**src/rtl/audio_sample_conditioner.sv**
```systemverilog
`default_nettype none
// ============================================================================
// Module   : audio_sample_conditioner
// Brief    : Converts ADC codes to signed audio. Detects sample-valid edges,
//            averages blocks of 2^AVG_LOG2 samples, optionally removes DC with
//            a leaky integrator, and applies gain with saturation.
// Revision : 1.0 - initial release
// ============================================================================
module audio_sample_conditioner #(
   parameter int AVG_LOG2 = 2,
   parameter int DC_SHIFT = 10
) (
   input  logic        clk,
   input  logic        reset,
   input  logic        enable,
   input  logic        sample_valid,
   input  logic [11:0] sample_in,
   input  logic        dc_en,
   input  logic [1:0]  gain,
   output logic [15:0] sample_out,
   output logic        sample_out_valid,
   output logic        clip
);

   localparam int ACC_W = 13 + AVG_LOG2;
   localparam int CNT_W = AVG_LOG2 + 1;
   localparam int DC_W  = 14 + DC_SHIFT;
   localparam logic [CNT_W-1:0] CNT_LAST = CNT_W'((1 << AVG_LOG2) - 1);

   logic                    r_sv_prev;
   logic signed [ACC_W-1:0] r_acc;
   logic [CNT_W-1:0]        r_cnt;
   logic signed [12:0]      r_avg;
   logic                    r_v1;
   logic signed [14:0]      r_hp;
   logic                    r_v2;
   logic signed [DC_W-1:0]  r_dc_acc;

   logic                    w_capture;
   logic signed [12:0]      w_s;
   logic signed [ACC_W-1:0] w_sum;
   logic signed [14:0]      w_hp;
   logic [2:0]              w_shamt;
   logic signed [21:0]      w_y;
   logic                    w_sat_hi;
   logic                    w_sat_lo;

   // A sample is taken only on the rising edge of the valid level.
   assign w_capture = enable & sample_valid & ~r_sv_prev;
   // Offset-binary ADC code to two's complement around mid-scale.
   assign w_s       = $signed({1'b0, sample_in}) - 13'sd2048;
   assign w_sum     = r_acc + ACC_W'(w_s);
   // DC estimate is the integrator scaled down by its time constant.
   assign w_hp      = dc_en ? (15'(r_avg) - 15'(r_dc_acc >>> DC_SHIFT)) : 15'(r_avg);
   assign w_shamt   = {1'b0, gain} + 3'd4;
   assign w_y       = 22'(r_hp) <<< w_shamt;
   assign w_sat_hi  = (w_y > 22'sd32767);
   assign w_sat_lo  = (w_y < -22'sd32768);

   // Edge history follows sample_valid in every cycle, including reset and
   // disable, so a level already high before the block is running never
   // counts as a fresh edge.
   always_ff @(posedge clk) begin
      r_sv_prev <= sample_valid;
   end

   // Stage 1: block accumulation and averaging by arithmetic shift.
   always_ff @(posedge clk) begin
      if (reset) begin
         r_acc <= '0;
         r_cnt <= '0;
         r_avg <= '0;
         r_v1  <= 1'b0;
      end else if (!enable) begin
         r_acc <= '0;
         r_cnt <= '0;
         r_v1  <= 1'b0;
      end else begin
         r_v1 <= 1'b0;
         if (w_capture) begin
            if (r_cnt == CNT_LAST) begin
               r_avg <= 13'(w_sum >>> AVG_LOG2);
               r_acc <= '0;
               r_cnt <= '0;
               r_v1  <= 1'b1;
            end else begin
               r_acc <= w_sum;
               r_cnt <= r_cnt + CNT_W'(1);
            end
         end
      end
   end

   // Stage 2: DC removal; the integrator is parked at zero while bypassed.
   always_ff @(posedge clk) begin
      if (reset) begin
         r_hp     <= '0;
         r_v2     <= 1'b0;
         r_dc_acc <= '0;
      end else if (!enable) begin
         r_v2 <= 1'b0;
      end else begin
         r_v2 <= r_v1;
         if (r_v1) begin
            r_hp <= w_hp;
         end
         if (!dc_en) begin
            r_dc_acc <= '0;
         end else if (r_v1) begin
            r_dc_acc <= r_dc_acc + DC_W'(w_hp);
         end
      end
   end

   // Stage 3: gain, saturation and the single-cycle output strobes.
   always_ff @(posedge clk) begin
      if (reset) begin
         sample_out       <= 16'h0000;
         sample_out_valid <= 1'b0;
         clip             <= 1'b0;
      end else begin
         sample_out_valid <= 1'b0;
         clip             <= 1'b0;
         if (enable && r_v2) begin
            sample_out_valid <= 1'b1;
            clip             <= w_sat_hi | w_sat_lo;
            if (w_sat_hi) begin
               sample_out <= 16'h7FFF;
            end else if (w_sat_lo) begin
               sample_out <= 16'h8000;
            end else begin
               sample_out <= w_y[15:0];
            end
         end
      end
   end

endmodule
`default_nettype wire

```
**config.mk**
```make
export PLATFORM = ihp-sg13g2
export DESIGN_NAME = audio_sample_conditioner
export DESIGN_NICKNAME = d
export VERILOG_FILES = /design/src/rtl/audio_sample_conditioner.sv
export SDC_FILE = /design/constraint.sdc
export NUM_CORES = 1
export LEC_CHECK = 0
export BUFFER_PORTS_ARGS = -buffer_cell sg13g2_buf_2
export CORE_MARGIN = 22
export CORE_UTILIZATION = 62
export DETAILED_ROUTE_END_ITERATION = 8
export HOLD_SLACK_MARGIN = 0.02
export PLACE_DENSITY = 0.81
export RECOVER_POWER = 25
export SYNTH_ARGS = -nofsm -noshare
export SYNTH_HDL_FRONTEND = slang
export SYNTH_SLANG_ARGS = --single-unit
```
**constraint.sdc**
```tcl
create_clock -name clk -period 8.1 [get_ports clk]
set_clock_uncertainty 0.15 [all_clocks]
set_input_delay 1.62 -clock clk [delete_from_list [all_inputs] [get_ports clk]]
set_output_delay 1.62 -clock clk [all_outputs]
set_load 0.02 [all_outputs]
```
==> metrics.md, run 1 <==
| Metric | Value |
|---|---|
| DRT Pass-1 Iters | 5 |
| Reg-to-reg startpoint | r_avg[1] |
| Clk sinks | 88 |
| Routed Antenna Nets | 0 |
| RSZ-0062 raised after global routing | no |
| Cell count after synthesis | 1,080 |
| Clock transition at path regs | 0.03 ns |
| TritonCTS buffer count | 17 |
| Clock Latency Late Sink | 0.30 ns |
| Multi-input logic area | 0.00834 mm2 |
| Metal4 routed WL | 1.40 mm |
| Cells on worst reg2reg path | 16 |
| Hold-critical path endpoint | sample_out[4] |
| Slew HR | 80.5% |
| Fillers | 1,129 |
| Register area share after synthesis | 31.3% |
| First-pass GRT wire length | 42.6 mm |
| Share of cells above drive strength 1 | 3.93% |
| Core footprint | 0.0219 mm2 |
| Die Width | 193 um |
| Sequence of cells on the critical path | buf_2 -> buf_1 -> buf_1 -> buf_1 -> buf_1 -> nand2_1 -> mux2_1 -> xnor2_1 -> nand2_1 -> nand3_1 -> o21ai_1 -> or4_1 -> nand3_1 -> nor3_2 -> buf_1 -> and4_1 -> or4_1 -> nand3_1 |
| CTS Hold Bufs | 0 |
| Die Span Y | 193 um |
| Maxcap violations | 0 |
| Row count | 39 |
| Final Max Slew Viols | 0 |
| Cell mode on critical path | buf_1 |
| Register Area | 0.00431 mm2 |
| Routed via count | 7,557 |
| CP startpoint kind | primary input |
| Max-fanout violation count | 1 |
| Status | complete, but fails checks |
| Max clock buf depth | 2 |
| Switching pwr | 0.193 mW |
| Layout Area Growth over Synthesis | 9.69% |
| Failing checks | max-fanout violations |
| IO Count | 37 |
| Synth Area per Inst | 12.8 um2 |
| Pin count of the biggest net entering global routing | 17 |
| Vias in the first global route | 7,127 |
| Synth cell types | 37 |
| Nets | 1,209 |
| Critical path arrival | 4.48 ns |
| Most common cell after layout, fill and taps aside | nor2_1 |
| Post-route cell area | 0.0151 mm2 |
| Slowest CP cell | o21ai_1 |
| Combinational power share | 7.0% |
| P_int | 0.917 mW |
| WL Metal3 | 11.2 mm |
| Hold crit path type | flop to flop |
| DR WL/cell | 22.1 um |
| Die Area | 0.0373 mm2 |
| Cell Area, Synth | 0.0138 mm2 |
| Number of inserted diodes | 0 |
| Commonest non-fill, non-tap cells in the layout | 142 x nor2_1, 103 x nand2_1, 89 x a21oi_1 |
| H-tree depth | 4 |
| GRT Util Overall | 9.61% |
| DR vias/cell | 6.32 |
| # setup viols final | 0 |
| Initial drt markers | 508 |
| Reg2Reg Setup Slack | 4.31 ns |
| Initial antenna violation count | 0 |
| Global route overflow | 0 |
| IR drop worst, VDD | 0.872 mV |
| Total Wirelength | 26.5 mm |
| Post-route DRC | 0 |
| RR Endpoint | r_dc_acc[20] |
| HP Start | sample_out[4] |
| Leakage | 493 nW |
| Clock share of power | 39.7% |
| Initial Util | 62.8% |
| # port buffers | 36 |
| RD Place Congestion | 0.535 |
| Critical path class | primary input to flop |
| PD cells | 73.5 mW/mm2 |
| Root Buffer | buf_8 |
| Yosys reg bits | 88 |
| Dpl cell area | 0.0144 mm2 |
| Crit path largest cell delay | 0.29 ns |
| Final Hold Viols | 0 |
| Metal2 Wirelength | 13.8 mm |
| Final TNS setup | 0 ns |
| Worst Tran Pin Value | 0.489 ns |
| Critical Path RT | 8.12 ns |
| Register share of total power | 53.3% |
| Tcrit/Tclk final | 55.1% |
| Final min period | 4.46 ns |
| Critical Path End Type | flop |
| Sw frac | 17.4% |
| Fmax | 224 MHz |
| CP max FO | 8 |
| Resize count post-CTS | 0 |
| Hold path cells | 2 |
| CTS tree | done |
| N_taps | 0 |
| Postcts setup bufs | 0 |
| Post-DP HPWL | 21.1 mm |
| Ys Warns | 1 |
==> power groups by stage <==
stage	Combinational [mW]	Clock (mW)	Sequential, mW
2_1_floorplan	0.0603	0	0.597
3_3_place_gp	0.0744	0	0.598
3_5_place_dp	0.0757	0	0.598
4_1_cts	0.0760	0.448	0.592
5_1_grt	0.0860	0.464	0.592
6_report	0.0777	0.440	0.593
==> registers in the layout, indices dropped and copies added (netlist names) <==
register and cells:
clip 1, r_acc 15, r_avg 13, r_cnt 3, r_dc_acc 24, r_hp 15, r_sv_prev 1, r_v1 1
r_v2 1, sample_out 13, sample_out_valid 1
==> routing by layer <==
layer,part of all wire (%),vias to the layer above,global-route usage (%)
Metal1,-,3942,-
Metal3,42,228,14.6
Metal2,52,3383,24.9
Metal4,5.3,4,0.134
Metal5,0.060,-,0
==> worst max-delay path by stage <==
| stage | startpoint | to | slack, ns | depth (start not counted) |
|---|---|---|---|---|
| 5_1_grt | dc_en | r_dc_acc[20] | 3.46 | 18 |
| 2_1_floorplan | dc_en | r_dc_acc[18] | 4.14 | 17 |
| 3_3_place_gp | dc_en | r_dc_acc[17] | 3.54 | 18 |
| 6_report | dc_en | r_dc_acc[17] | 3.64 | 18 |
| 3_5_place_dp | dc_en | r_dc_acc[20] | 3.44 | 18 |
| 4_1_cts | dc_en | r_dc_acc[20] | 3.75 | 18 |
==> worst max-delay path, delay by kind of cell <==
kind	cells	cell delay, ns
AOI/OAI and AO/OA	1	0.29
xor gates and xnor gates	1	0.21
buffers and inverters	6	1.04
muxes	1	0.14
and+or+nand+nor	9	1.20
==> cell usage after synthesis <==
cell type / count / share of area, %
a21oi_1: 89 / 5.9
a221oi_1: 19 / 2.0
a21oi_2: 1 / 0.11
nor2b_2: 1 / 0.092
buf_8: 4 / 0.68
xor2_1: 17 / 1.8
or2_1: 8 / 0.53
and4_1: 9 / 0.95
a22oi_1: 27 / 2.1
buf_1: 74 / 3.9
mux4_1: 1 / 0.28
or4_1: 8 / 0.84
nor2_2: 1 / 0.079
a21o_1: 22 / 2.0
inv_1: 40 / 1.6
mux2_1: 26 / 3.4
nand2b_1: 29 / 1.9
tiehi: 1 / 0.053
xnor2_1: 30 / 3.2
and3_1: 8 / 0.74
nand3b_1: 14 / 1.3
dfrbpq_1: 88 / 31
nor2_1: 142 / 7.5
or3_1: 13 / 1.2
and2_1: 20 / 1.3
nor4_2: 2 / 0.32
nor4_1: 12 / 0.95
o21ai_1: 80 / 5.3
buf_2: 18 / 1.2
nand3_1: 43 / 2.8
nor3_2: 3 / 0.36
and3_2: 1 / 0.092
nor3_1: 63 / 4.1
nand2_1: 103 / 5.4
buf_4: 8 / 0.84
nor2b_1: 31 / 2.0
nand4_1: 24 / 1.9
==> area by class of cell <==
cell class              count  share of cell area (%)
inverters                  40                    1.44
flip-flops and latches     88                    28.5
clock inverters             8                   0.288
tie cells                  88                    4.22
repair buffers            108                    5.44
clock buffers              17                    4.96
multi-input cells         847                    55.1
==> logic make-up after synthesis <==
kind of cell           share of synthesized area (%)
XOR/XNOR                                        4.95
AO/OA/AOI/OAI                                   17.4
AND/OR/NAND/NOR                                 34.5
other                                         0.0526
flip-flops                                      31.3
multiplexers                                    3.70
buffers and inverters                           8.19
==> through the flow <==
step	std cells	hold slack [ns]	setup WS [ns]	util [%]	total power, mW
final	1196	0.137	3.64	68.9	1.11
after global routing	1196	0.160	3.46	68.9	1.14
after CTS	1196	0.139	3.75	69.1	1.12
after detailed placement	1171	0.131	3.44	65.4	0.674
after global placement	1171	0.116	3.54	65.4	0.672
after floorplan	1167	0.105	4.14	-	0.657
(Power assumes the default switching activity.)
==> run 2: changes to the inputs <==
Clock period 8.1 ns to 4.35 ns, I/O delays scaled along.
==> run 2 against run 1 <==
Compared with the run above:
- non-clock buffer count rose by 2
- global-route usage grew 0.11 points
- hold slack lost 0.0086 ns
- cell area about the same
- sequential share of layout area is essentially flat
- the run still ends with max-fanout violations unresolved
- via count increased by 3.5%
==> metrics.md, run 2 (synthesis results as in run 1) <==
| Metric | Value |
|---|---|
| Status | complete, but fails checks (unchanged) |
| Failing checks | max-fanout violations (unchanged) |
| DRT Pass-1 Iters | 5 (unchanged) |
| Clk sinks | 88 (unchanged) |
| Cells on worst reg2reg path | 16 (unchanged) |
| Layout Area Growth over Synthesis | 9.73% (was 9.69%) |
| Metal2 Wirelength | 13.8 mm (about the same) |
| Total Wirelength | 26.9 mm (was 26.5 mm) |
| Commonest non-fill, non-tap cells in the layout | 142 x nor2_1, 103 x nand2_1, 94 x buf_1 (was 142 x nor2_1, 103 x nand2_1, 89 x a21oi_1) |
| Clock transition at path regs | 0.03 ns (about the same) |
| Share of cells above drive strength 1 | 3.51% (was 3.93%) |
| Final min period | 3.83 ns |
| WL Metal3 | 11.3 mm (was 11.2 mm) |
| Tcrit/Tclk final | 88.0% |
| Die Area | 0.0373 mm2 (unchanged) |
| Hold crit path type | flop to flop (unchanged) |
| Initial antenna violation count | 0 (unchanged) |
| IO Count | 37 (unchanged) |
| CP startpoint kind | primary input (unchanged) |
| Critical Path End Type | flop (unchanged) |
| Initial Util | 62.8% (unchanged) |
| Reg2Reg Setup Slack | 0.66 ns (was 4.31 ns) |
| Hold path cells | 2 (unchanged) |
| CTS tree | done (unchanged) |
| Resize count post-CTS | 0 (unchanged) |
| Total power | 2.07 mW (was 1.11 mW) |
| TritonCTS buffer count | 17 (unchanged) |
| H-tree depth | 4 (unchanged) |
| Leakage | 491 nW (was 493 nW) |
| Worst Tran Pin Value | 0.489 ns (about the same) |
| CTS Hold Bufs | 0 (unchanged) |
| Maxcap violations | 0 (unchanged) |
| DR WL/cell | 22.4 um (was 22.1 um) |
| Largest Register | r_dc_acc (unchanged) |
| RD Place Congestion | 0.507 (was 0.535) |
| Largest registers | r_dc_acc x24, r_acc x15, r_hp x15 (unchanged) |
| IR drop worst, VDD | 2.78 mV (was 0.872 mV) |
| Reg-to-reg startpoint | r_avg[1] (unchanged) |
| Die Width | 193 um (unchanged) |
| Metal4 routed WL | 1.67 mm (was 1.40 mm) |
| Root Buffer | buf_8 (unchanged) |
| Most common cell after layout, fill and taps aside | nor2_1 (unchanged) |
| Max reg flops | 24 (unchanged) |
| Critical path class | primary input to flop (unchanged) |
| Max-fanout violation count | 1 (unchanged) |
| Fmax | 261 MHz |
| Final TNS setup | 0 ns (unchanged) |
| Routed Antenna Nets | 0 (unchanged) |
| Hold-critical path endpoint | r_cnt[2] (was sample_out[4]) |
| Postcts setup bufs | 0 (unchanged) |
| Global route overflow | 0 (unchanged) |
| N_taps | 0 (unchanged) |
| GRT Util Overall | 9.72% (was 9.61%) |
| HP Start | r_cnt[2] (was sample_out[4]) |
| RSZ-0062 raised after global routing | no (unchanged) |
| CP max FO | 8 (unchanged) |
| Critical Path RT | 4.37 ns (was 8.12 ns) |
| First-pass GRT wire length | 43.3 mm (was 42.6 mm) |
| PD cells | 137 mW/mm2 (was 73.5 mW/mm2) |
| Core footprint | 0.0219 mm2 (unchanged) |
| Critical path arrival | 3.85 ns (was 4.48 ns) |
| Final Hold Viols | 0 (unchanged) |
| Pin count of the biggest net entering global routing | 17 (unchanged) |
| Vias in the first global route | 7,259 (was 7,127) |
| Slew HR | 80.5% (about the same) |
| Die Span Y | 193 um (unchanged) |
| Post-route DRC | 0 (unchanged) |
| Number of inserted diodes | 0 (unchanged) |
| Setup WS pre-CTS | 0.371 ns (was 3.44 ns) |
| Clock Latency Late Sink | 0.30 ns (about the same) |
| Final WS setup | 0.523 ns (was 3.64 ns) |
| RR Endpoint | r_dc_acc[17] (was r_dc_acc[20]) |
| Post-DP HPWL | 21.2 mm (was 21.1 mm) |
| # setup viols final | 0 (unchanged) |
| Routed via count | 7,820 (was 7,557) |
| DR vias/cell | 6.53 (was 6.32) |
| Final Max Slew Viols | 0 (unchanged) |
| Max clock buf depth | 2 (unchanged) |
| # port buffers | 36 (unchanged) |
| Post-layout util | 69.0% (was 68.9%) |
| Highest metal used | Metal5 (unchanged) |
| Row count | 39 (unchanged) |
| Nets | 1,211 (was 1,209) |
| Initial drt markers | 544 (was 508) |
run 2: critical path, cell delays in order:
cell      delay, ns
buf_1          0.14
buf_1          0.19
buf_1          0.22
and2_1         0.13
and4_1         0.18
a21o_1         0.08
a21o_1         0.11
a221oi_1       0.14
a221oi_1       0.22
nor3_2         0.11
o21ai_1        0.29
or4_1          0.20
nand3_1        0.11
nor3_2         0.25
buf_1          0.23
and4_1         0.21
or4_1          0.09
nand3_1        0.06
run 2: routing by layer:
metal   global-route usage [%]  vias to the layer above
Metal3                    14.5                      325
Metal1                       -                     3944
Metal2                    25.5                     3547
Metal4                   0.159                        4
Metal5                       0                        -
run 2: area by class of cell:
cell class | count | area, um2
Multi-Input combinational cell | 847 | 8340
Fill cell | 1132 | 6810
Sequential cell | 88 | 4310
Timing Repair Buffer | 110 | 827
Clock buffer | 17 | 749
Tie cell | 88 | 639
Inverter | 40 | 218
Clock inverter | 8 | 43.5
run 2: worst max-delay path by stage:
| stage | from | end | slack (ns) |
|---|---|---|---|
| 2_1_floorplan | dc_en | r_dc_acc[18] | 1.14 |
| 3_3_place_gp | dc_en | r_dc_acc[17] | 0.52 |
| 3_5_place_dp | dc_en | r_dc_acc[17] | 0.37 |
| 4_1_cts | dc_en | r_dc_acc[17] | 0.68 |
| 5_1_grt | dc_en | r_dc_acc[17] | 0.37 |
| 6_report | dc_en | r_dc_acc[17] | 0.52 |
run 2: report_power, final:
| group | internal [mW] | switching (mW) |
|---|---|---|
| clock network | 0.556 | 0.261 |
| registers | 1.10 | 0.00310 |
| logic | 0.0520 | 0.0932 |
run 2: through the flow:
stage | hold slack (ns) | cells | cell area (um2)
after floorplan | 0.105 | 1167 | 14400
after global placement | 0.116 | 1173 | 14400
after detailed placement | 0.123 | 1173 | 14400
after CTS | 0.132 | 1198 | 15200
after global routing | 0.146 | 1198 | 15100
final | 0.128 | 1198 | 15100
==> run 3: changes to the inputs <==
Settings changed: CORE_ASPECT_RATIO set to 2, CTS_BUF_LIST set to sg13g2_buf_4 sg13g2_buf_8 sg13g2_buf_16.
==> run 3 against run 2 <==
Compared with the run above:
- the flow still finishes with violations (max-fanout violations)
- clock-buffer cell count unchanged
- core utilization up 0.27 points
- combinational power up 4%
- global-route usage up 0.91 points
- hold slack worse by 0.00090 ns
- first-iteration DRC count up 15%
- register-to-register slack worse by 0.02 ns
- sequential cell count unchanged
- via count up 0.88%
- maximum frequency up 3.0%
- critical endpoint unchanged
- largest cell class unchanged
- highest routed layer unchanged
==> metrics.md, run 3 (synthesis results as in run 1) <==
| Metric | Value |
|---|---|
| Status | complete, but fails checks (unchanged) |
| Failing checks | max-fanout violations (unchanged) |
| HP Start | r_cnt[2] (unchanged) |
| Total power | 2.07 mW (about the same) |
| Nets | 1,211 (unchanged) |
| CP bufs+invs | 2 (was 4) |
| Routed via count | 7,889 (was 7,820) |
| WL Metal3 | 8.76 mm (was 11.3 mm) |
| Register Area | 0.00431 mm2 (unchanged) |
| Fmax | 269 MHz (was 261 MHz) |
| GRT Util Overall | 10.6% (was 9.72%) |
| Die Width | 149 um (was 193 um) |
| CP startpoint | r_dc_acc[11] (was dc_en) |
| Max clock buf depth | 2 (unchanged) |
| Cells on worst reg2reg path | 17 (was 16) |
| Largest Register | r_dc_acc (unchanged) |
| Post-DP HPWL | 23.8 mm (was 21.2 mm) |
| IO Count | 37 (unchanged) |
| Tcrit/Tclk final | 85.4% (was 88.0%) |
| Max-fanout violation count | 1 (unchanged) |
| Clk sinks | 88 (unchanged) |
| Total Wirelength | 29.2 mm (was 26.9 mm) |
| Die Area | 0.0381 mm2 (was 0.0373 mm2) |
| Sequence of cells on the critical path | buf_1 -> nand2b_1 -> a221oi_1 -> or2_1 -> a221oi_1 -> a221oi_1 -> or3_1 -> nand3_1 -> xor2_1 -> nand3_1 -> or4_1 -> nand3_1 -> nor3_2 -> buf_1 -> and4_1 -> or4_1 -> nand3_1 (was buf_1 -> buf_1 -> buf_1 -> and2_1 -> and4_1 -> a21o_1 -> a21o_1 -> a221oi_1 -> a221oi_1 -> nor3_2 -> o21ai_1 -> or4_1 -> nand3_1 -> nor3_2 -> buf_1 -> and4_1 -> or4_1 -> nand3_1) |
| Metal2 Wirelength | 16.1 mm (was 13.8 mm) |
| Largest registers | r_dc_acc x24, r_acc x15, r_hp x15 (unchanged) |
| Final TNS setup | 0 ns (unchanged) |
| Cell mode on critical path | nand3_1 (was buf_1) |
| Pin count of the biggest net entering global routing | 17 (unchanged) |
| Root Buffer | buf_8 (unchanged) |
| Hold path cells | 2 (unchanged) |
| Row count | 55 (was 39) |
| PD cells | 137 mW/mm2 (about the same) |
| CP max FO | 8 (unchanged) |
| Hold crit path type | flop to flop (unchanged) |
| Crit path largest cell delay | 0.43 ns (was 0.29 ns) |
| Max reg flops | 24 (unchanged) |
| Post-route DRC | 0 (unchanged) |
| CTS Hold Bufs | 0 (unchanged) |
| RSZ-0062 raised after global routing | no (unchanged) |
| CP startpoint kind | flop (was primary input) |
| Initial drt markers | 624 (was 544) |
| Postcts setup bufs | 0 (unchanged) |
| Hold_ws | 0.127 ns (was 0.128 ns) |
| Clock Latency Late Sink | 0.30 ns (about the same) |
| H-tree depth | 4 (unchanged) |
| Metal4 routed WL | 4.30 mm (was 1.67 mm) |
| Final Hold Viols | 0 (unchanged) |
| Core footprint | 0.0219 mm2 (about the same) |
| Critical Path RT | 4.38 ns (was 4.37 ns) |
| Worst Tran Pin Value | 0.447 ns (was 0.489 ns) |
| Critical path class | flop to flop (was primary input to flop) |
| TritonCTS buffer count | 17 (unchanged) |
| Routed Antenna Nets | 0 (unchanged) |
| Clock transition at path regs | 0.03 ns (about the same) |
| IR drop worst, VDD | 2.37 mV (was 2.78 mV) |
| Die Span Y | 255 um (was 193 um) |
| CTS tree | done (unchanged) |
| # setup viols final | 0 (unchanged) |
| Reg-to-reg startpoint | r_dc_acc[11] (was r_avg[1]) |
| First-pass GRT wire length | 45.9 mm (was 43.3 mm) |
| Global route overflow | 0 (unchanged) |
| Layout Area Growth over Synthesis | 9.75% (was 9.73%) |
| Leakage | 482 nW (was 491 nW) |
| # port buffers | 36 (unchanged) |
| DR WL/cell | 24.4 um (was 22.4 um) |
| RD Place Congestion | 0.553 (was 0.507) |
| Fillers | 1,140 (was 1,132) |
| Slowest CP cell | a221oi_1 (was o21ai_1) |
| Most common cell after layout, fill and taps aside | nor2_1 (unchanged) |
| Final min period | 3.71 ns (was 3.83 ns) |
| Initial Util | 63.1% (was 62.8%) |
| Share of cells above drive strength 1 | 3.67% (was 3.51%) |
| DRT Pass-1 Iters | 5 (unchanged) |
| Commonest non-fill, non-tap cells in the layout | 142 x nor2_1, 103 x nand2_1, 92 x buf_1 (was 142 x nor2_1, 103 x nand2_1, 94 x buf_1) |
| Final Max Slew Viols | 0 (unchanged) |
| Reg2Reg Setup Slack | 0.64 ns (was 0.66 ns) |
| DR vias/cell | 6.59 (was 6.53) |
| Number of inserted diodes | 0 (unchanged) |
| Resize count post-CTS | 0 (unchanged) |
| Vias in the first global route | 6,950 (was 7,259) |
| Critical path arrival | 3.74 ns (was 3.85 ns) |
| Critical Path End Type | flop (unchanged) |
| Family with the most delay on the worst path | simple AND/OR/NAND/NOR gates (unchanged) |
| CP Depth | 17 (was 18) |
| Maxcap violations | 0 (unchanged) |
| Multi-input logic area | 0.00834 mm2 (unchanged) |
| Initial antenna violation count | 0 (unchanged) |
| Slew HR | 82.2% (was 80.5%) |
| N_taps | 0 (unchanged) |
run 3: final cells by class:
cell class                      count  share of cell area (%)
Clock buffer                       17                    4.95
Clock inverter                      8                   0.288
Inverter                           40                    1.44
Multi-Input combinational cell    847                    55.1
Sequential cell                    88                    28.5
Tie cell                           88                    4.22
Timing Repair Buffer              110                    5.49
run 3: tightest hold or removal path, delay by kind of cell, from the launching register on:
kind	cells	cell delay, ns
DFF	1	0.18
buffers and inverters	1	0.03
and+or+nand+nor	1	0.03
run 3: power by group:
part,switching [mW],internal (mW)
clock network,0.264,0.556
logic,0.0983,0.0523
registers,0.00290,1.10
run 3: path summary, 6_finish.rpt:
| check | end |
|---|---|
| max reg2reg | r_dc_acc[17] |
| min | r_cnt[2] |
| max | r_dc_acc[17] |
| min reg2reg | r_cnt[2] |
run 3: metal layers:
metal / GRT usage, % / vias to the layer above / share of wire [%]
Metal5: 0 / - / 0.044
Metal4: 2.23 / 10 / 15
Metal3: 10.8 / 476 / 30
Metal2: 32.1 / 3458 / 55
Metal1: - / 3945 / -
run 3: through the flow:
stage | utilization [%] | cells | setup WS, ns | cell area (um2)
after floorplan | - | 1167 | 1.14 | 14400
after global placement | 65.8 | 1173 | 0.611 | 14400
after detailed placement | 65.8 | 1173 | 0.554 | 14400
after CTS | 69.4 | 1198 | 0.674 | 15200
after global routing | 69.2 | 1198 | 0.329 | 15100
final | 69.2 | 1198 | 0.635 | 15100
